[config.mk]
export PLATFORM = ihp-sg13g2
export DESIGN_NAME = decoder_rr_arbiter
export DESIGN_NICKNAME = d
export VERILOG_FILES = /design/src/rtl/decoder_arb_pkg.sv /design/src/rtl/dec2to4.sv /design/src/rtl/decoder_rr_arbiter.sv
export SDC_FILE = /design/constraint.sdc
export NUM_CORES = 1
export LEC_CHECK = 0
export BUFFER_PORTS_ARGS = -buffer_cell sg13g2_buf_2
export CAP_MARGIN = 0
export CORE_AREA = 18 18 81 84
export CTS_CLUSTER_DIAMETER = 200
export DETAILED_ROUTE_END_ITERATION = 12
export DIE_AREA = 0 0 99 102
export PLACE_DENSITY = 0.53
export SETUP_SLACK_MARGIN = 0.05
export SLEW_MARGIN = 20
export SYNTH_ARGS = -nofsm -noshare
export SYNTH_HDL_FRONTEND = slang
export SYNTH_HIERARCHICAL = 1
export SYNTH_SLANG_ARGS = --single-unit
[constraint.sdc]
create_clock -name clk -period 1.8 [get_ports clk]
set_input_delay 0.36 -clock clk [delete_from_list [all_inputs] [get_ports clk]]
set_output_delay 0.36 -clock clk [all_outputs]
set_load 0.02 [all_outputs]
[src/rtl/decoder_arb_pkg.sv]
// Shared types and helpers for the 4-way round-robin decoded-grant arbiter.
package decoder_arb_pkg;

  localparam int NUM_REQ = 4;
  localparam int IDX_W   = 2;

  typedef enum logic {
    IDLE  = 1'b0,
    GRANT = 1'b1
  } state_t;

  // Circular first-set search starting at ptr. Offsets are scanned from the
  // far end back toward ptr so the closest set bit is the last one written.
  // The result is only meaningful when req is non-zero.
  function automatic logic [IDX_W-1:0] rr_pick(input logic [NUM_REQ-1:0] req,
                                               input logic [IDX_W-1:0]   ptr);
    logic [IDX_W-1:0] idx;
    rr_pick = ptr;
    for (int k = NUM_REQ - 1; k >= 0; k--) begin
      idx = ptr + IDX_W'(k);
      if (req[idx]) rr_pick = idx;
    end
  endfunction

endpackage

[src/rtl/dec2to4.sv]
// Enabled 2-to-4 one-hot decoder; output is zero when disabled.
module dec2to4 (
  input  logic [1:0] A,
  input  logic       E,
  output logic [3:0] Y
);

  // Shift a single one into position A when enabled.
  always_comb begin
    Y = 4'b0000;
    if (E) Y = 4'b0001 << A;
  end

endmodule

[src/rtl/decoder_rr_arbiter.sv]
// Round-robin arbiter for one 4-way shared resource. The grant is held until
// the owner drops its request, or until HOLD_MAX cycles have elapsed while
// someone else is waiting. One dead cycle always separates two grants.
//
//   state | meaning
//   ------+---------------------------------------------------------------
//   IDLE  | no grant; next non-zero req is arbitrated from ptr_q onward
//   GRANT | idx_q owns the resource; hold_q counts cycles of ownership
module decoder_rr_arbiter
  import decoder_arb_pkg::*;
#(
  parameter int HOLD_MAX = 4
) (
  input  logic               clk,
  input  logic               rst,
  input  logic [NUM_REQ-1:0] req,
  output logic [NUM_REQ-1:0] gnt,
  output logic [IDX_W-1:0]   gnt_idx,
  output logic               gnt_valid
);

  localparam int               HC_W       = (HOLD_MAX < 1) ? 1 : $clog2(HOLD_MAX + 1);
  localparam logic [HC_W-1:0]  HOLD_LAST  = (HOLD_MAX > 0) ? HC_W'(HOLD_MAX - 1) : '0;
  localparam bit               PREEMPT_EN = (HOLD_MAX != 0);

  state_t           state_q;
  logic [IDX_W-1:0] ptr_q;
  logic [IDX_W-1:0] idx_q;
  logic [HC_W-1:0]  hold_q;
  logic             valid_q;

  logic [IDX_W-1:0] pick_d;
  logic [IDX_W-1:0] ptr_d;
  logic [HC_W-1:0]  hold_d;
  logic             others_wait;
  logic             rearb;

  // gnt is already the one-hot of idx_q during GRANT, so it doubles as the
  // owner mask when looking for other waiting requesters.
  always_comb begin
    pick_d      = rr_pick(req, ptr_q);
    ptr_d       = idx_q + 1'b1;
    hold_d      = (hold_q == HOLD_LAST) ? hold_q : hold_q + 1'b1;
    others_wait = |(req & ~gnt);
    rearb       = !req[idx_q] || (PREEMPT_EN && (hold_q == HOLD_LAST) && others_wait);
  end

  // Arbitration FSM with registered grant index and valid.
  always_ff @(posedge clk or posedge rst) begin
    if (rst) begin
      state_q <= IDLE;
      ptr_q   <= '0;
      idx_q   <= '0;
      hold_q  <= '0;
      valid_q <= 1'b0;
    end else begin
      case (state_q)
        IDLE: begin
          if (|req) begin
            state_q <= GRANT;
            idx_q   <= pick_d;
            valid_q <= 1'b1;
            hold_q  <= '0;
          end
        end
        GRANT: begin
          if (rearb) begin
            state_q <= IDLE;
            valid_q <= 1'b0;
            ptr_q   <= ptr_d;
          end else begin
            hold_q  <= hold_d;
          end
        end
        default: begin
          state_q <= IDLE;
          valid_q <= 1'b0;
        end
      endcase
    end
  end

  dec2to4 u_dec (
    .A (idx_q),
    .E (valid_q),
    .Y (gnt)
  );

  assign gnt_idx   = idx_q;
  assign gnt_valid = valid_q;

endmodule

==> results.tsv <==
metric	value	unit
outcome	completed	
dpl cell area	0.00126	mm^2
most frequent cells in the layout	buf_2, nand2b_1, dfrbpq_1, inv_1, and2_1	
Routed Metal4 length	41	um
First-pass DRT Iterations	4	
DR vias/cell	6.07	
Crit path required time	1840	ps
endpoints failing hold	0	
Finished Cell Area	0.00129	mm^2
r2r startpoint	gnt_valid	
area delta synth->final	12.1	%
count of pins over their slew limit	0	
DIE WIDTH	99	um
Max Buffers Root-to-Sink	2	
Num CTS Buffers	3	
# hold bufs at CTS	0	
reg2reg end	ptr_q[1]	
Ports	13	
CP max FO	5	
clock power share	0.078	
Reg clk slew, reported paths	50	ps
syn avg cell area	14.6	um^2
worst skew pair latency	160	ps
NetSw	0.334	mW
CP Launch Type	register	
Final GP Congestion	0.475	
CTS resizes	0	
MaxCap Viol Count	0	
unrepaired setup endpoints after global routing	false	
Tap Cells	0	
CP delay by family, top	simple AND/OR/NAND/NOR gates	
r2r worst-path depth	6	
Logic pwr share	0.463	
Final nets	104	
Tcrit/Tclk final	0.737	
Post-Syn Instances	79	
Crit path buffers/inverters	0	
post-CTS setup buffer count	0	
setup slack, reg-to-reg	470	ps
Routed Metal3 length	947	um
Routed WL per cell	21.5	um
worst-margin pin slew	301	ps
worst path arrival time	1370	ps
Layout Skew	8.51	ps
Setup crit start	gnt_valid	
min-delay src	hold_q[2]	
CTS tree	done	
drt total wl	2080	um
H-tree level count	1	
Worst setup EP type	register	
DP Wirelength	1700	um
Metal2 Routed Length	1090	um
DR DRC count	0	
Seq/Total Area, Yosys	0.383	
Inserted Diodes	0	
Initial Utilization	0.287	
Die Ht	102	um
post-route ant nets	0	
first-pass GRT wire length	3610	um
Tot GR Track Use	0.0327	
Post-Syn Area	0.00115	mm^2
Int Pwr	0.680	mW
Worst Setup EP	ptr_q[1]	
clock root cell	buf_2	
clock sinks	9	
share of power burned in registers	0.459	
syn nets	85	
Sw Ratio	0.329	
1st-iter DRT viols	59	
fraction of layout cells with a size suffix above 1	0.186	
Hold Crit Class	register to register	
Via Count	589	
Yosys cell types	23	
Stages on worst setup path	6	
cell chain of the critical path	nor2b_2, and2_1, nand2b_1, nand4_1, a221oi_1, mux2_1	
max frequency	754	MHz
largest net degree at the start of global routing	9	
# setup viols final	0	
post-route setup TNS	0	ps
Slew HR	0.880	
pins over their fanout limit	0	
Final min period	1330	ps
GRT overflow	0	
synth warn	4	
critical path type	register to register	
synthesis-stage register bit count	9	
P_leak	174	nW
maximum vdd ir drop	4.25	mV
vias in the first global route	614	
Power Density	786	mW/mm^2
row count	17	
IO Port Bufs	12	
slowest stage delay, CP	300	ps
initial antenna violation count	0	
most common cell after layout, fill and taps aside	buf_2	
die area	0.0101	mm^2
slowest CP cell	a221oi_1	
core outline area	0.00401	mm^2
power groups by stage:
stage	registers [mW]	logic, mW	clock network, mW
2_1_floorplan	0.472	0.357	0
3_3_place_gp	0.470	0.469	0
3_5_place_dp	0.468	0.477	0
4_1_cts	0.467	0.473	0.0814
5_1_grt	0.478	0.524	0.0886
6_report	0.466	0.470	0.0790
through the flow:
step	hold slack, ps	utilization	std cells	setup slack [ps]	total power [mW]
3_5_place_dp	272	0.314	93	477	0.945
2_1_floorplan	255	-	79	460	0.829
4_1_cts	286	0.322	97	479	1.02
5_1_grt	301	0.322	97	364	1.09
6_report	280	0.322	97	473	1.01
3_3_place_gp	264	0.314	93	548	0.939
synth_stat cells, drive strengths merged:
cell	instances	area, um^2
and3	1	12.7
nand2	4	29.0
inv	7	38.1
o21ai	5	45.4
xor2	1	14.5
or2	1	9.07
a21o	1	12.7
a21oi	3	27.2
a221oi	2	29.0
nor2	4	29.0
nor4	1	21.8
dfrbpq	9	441
nand3	2	18.1
mux2	4	72.6
nor2b	4	43.5
a22oi	1	10.8
nand4	4	43.5
buf	1	23.6
nor3	1	9.07
nand2b	13	118
and2	8	72.6
and4	2	29.0
per-layer routing:
layer	part of all wire	GRT usage	vias to the layer above
Metal5	0	0	-
Metal4	0.020	0	0
Metal3	0.46	0.0509	13
Metal2	0.52	0.0832	262
Metal1	-	-	314
state kept, by name, summed over array words and instances (netlist names):
register	cells
gnt_idx	2
state_q	1
ptr_q	2
gnt_valid	1
hold_q	3
final cells by class:
cell class	count	area (um^2)
inverter	7	38.1
multi-input combinational	62	648
sequential	9	441
fill	273	2720
timing repair buffer	15	131
clock buffer	3	27.2
clock inverter	1	5.44
worst reg2reg max path, stage by stage, from the launching register on:
cell,delay [ps]
dfrbpq_1,230
nor2b_2,140
and2_1,120
nand2b_1,80
nand4_1,130
a221oi_1,300
mux2_1,220
kinds of logic after synthesis:
| group | Yosys count | share of synthesized area |
|---|---|---|
| mux | 4 | 0.0631 |
| xor+xnor | 1 | 0.0126 |
| buf+inv | 8 | 0.0536 |
| flops | 9 | 0.383 |
| compound gates | 12 | 0.109 |
| simple gates | 45 | 0.379 |
how the worst min path moves through the flow:
| stage | to | slack (ps) | cells past startpoint |
|---|---|---|---|
| after floorplan | hold_q[2] | 250 | 1 |
| after global placement | hold_q[2] | 260 | 1 |
| after detailed placement | hold_q[2] | 270 | 1 |
| after CTS | hold_q[2] | 290 | 1 |
| after global routing | hold_q[2] | 300 | 1 |
| final | hold_q[2] | 280 | 1 |
No activity file was read; power rests on OpenSTA's default activity.
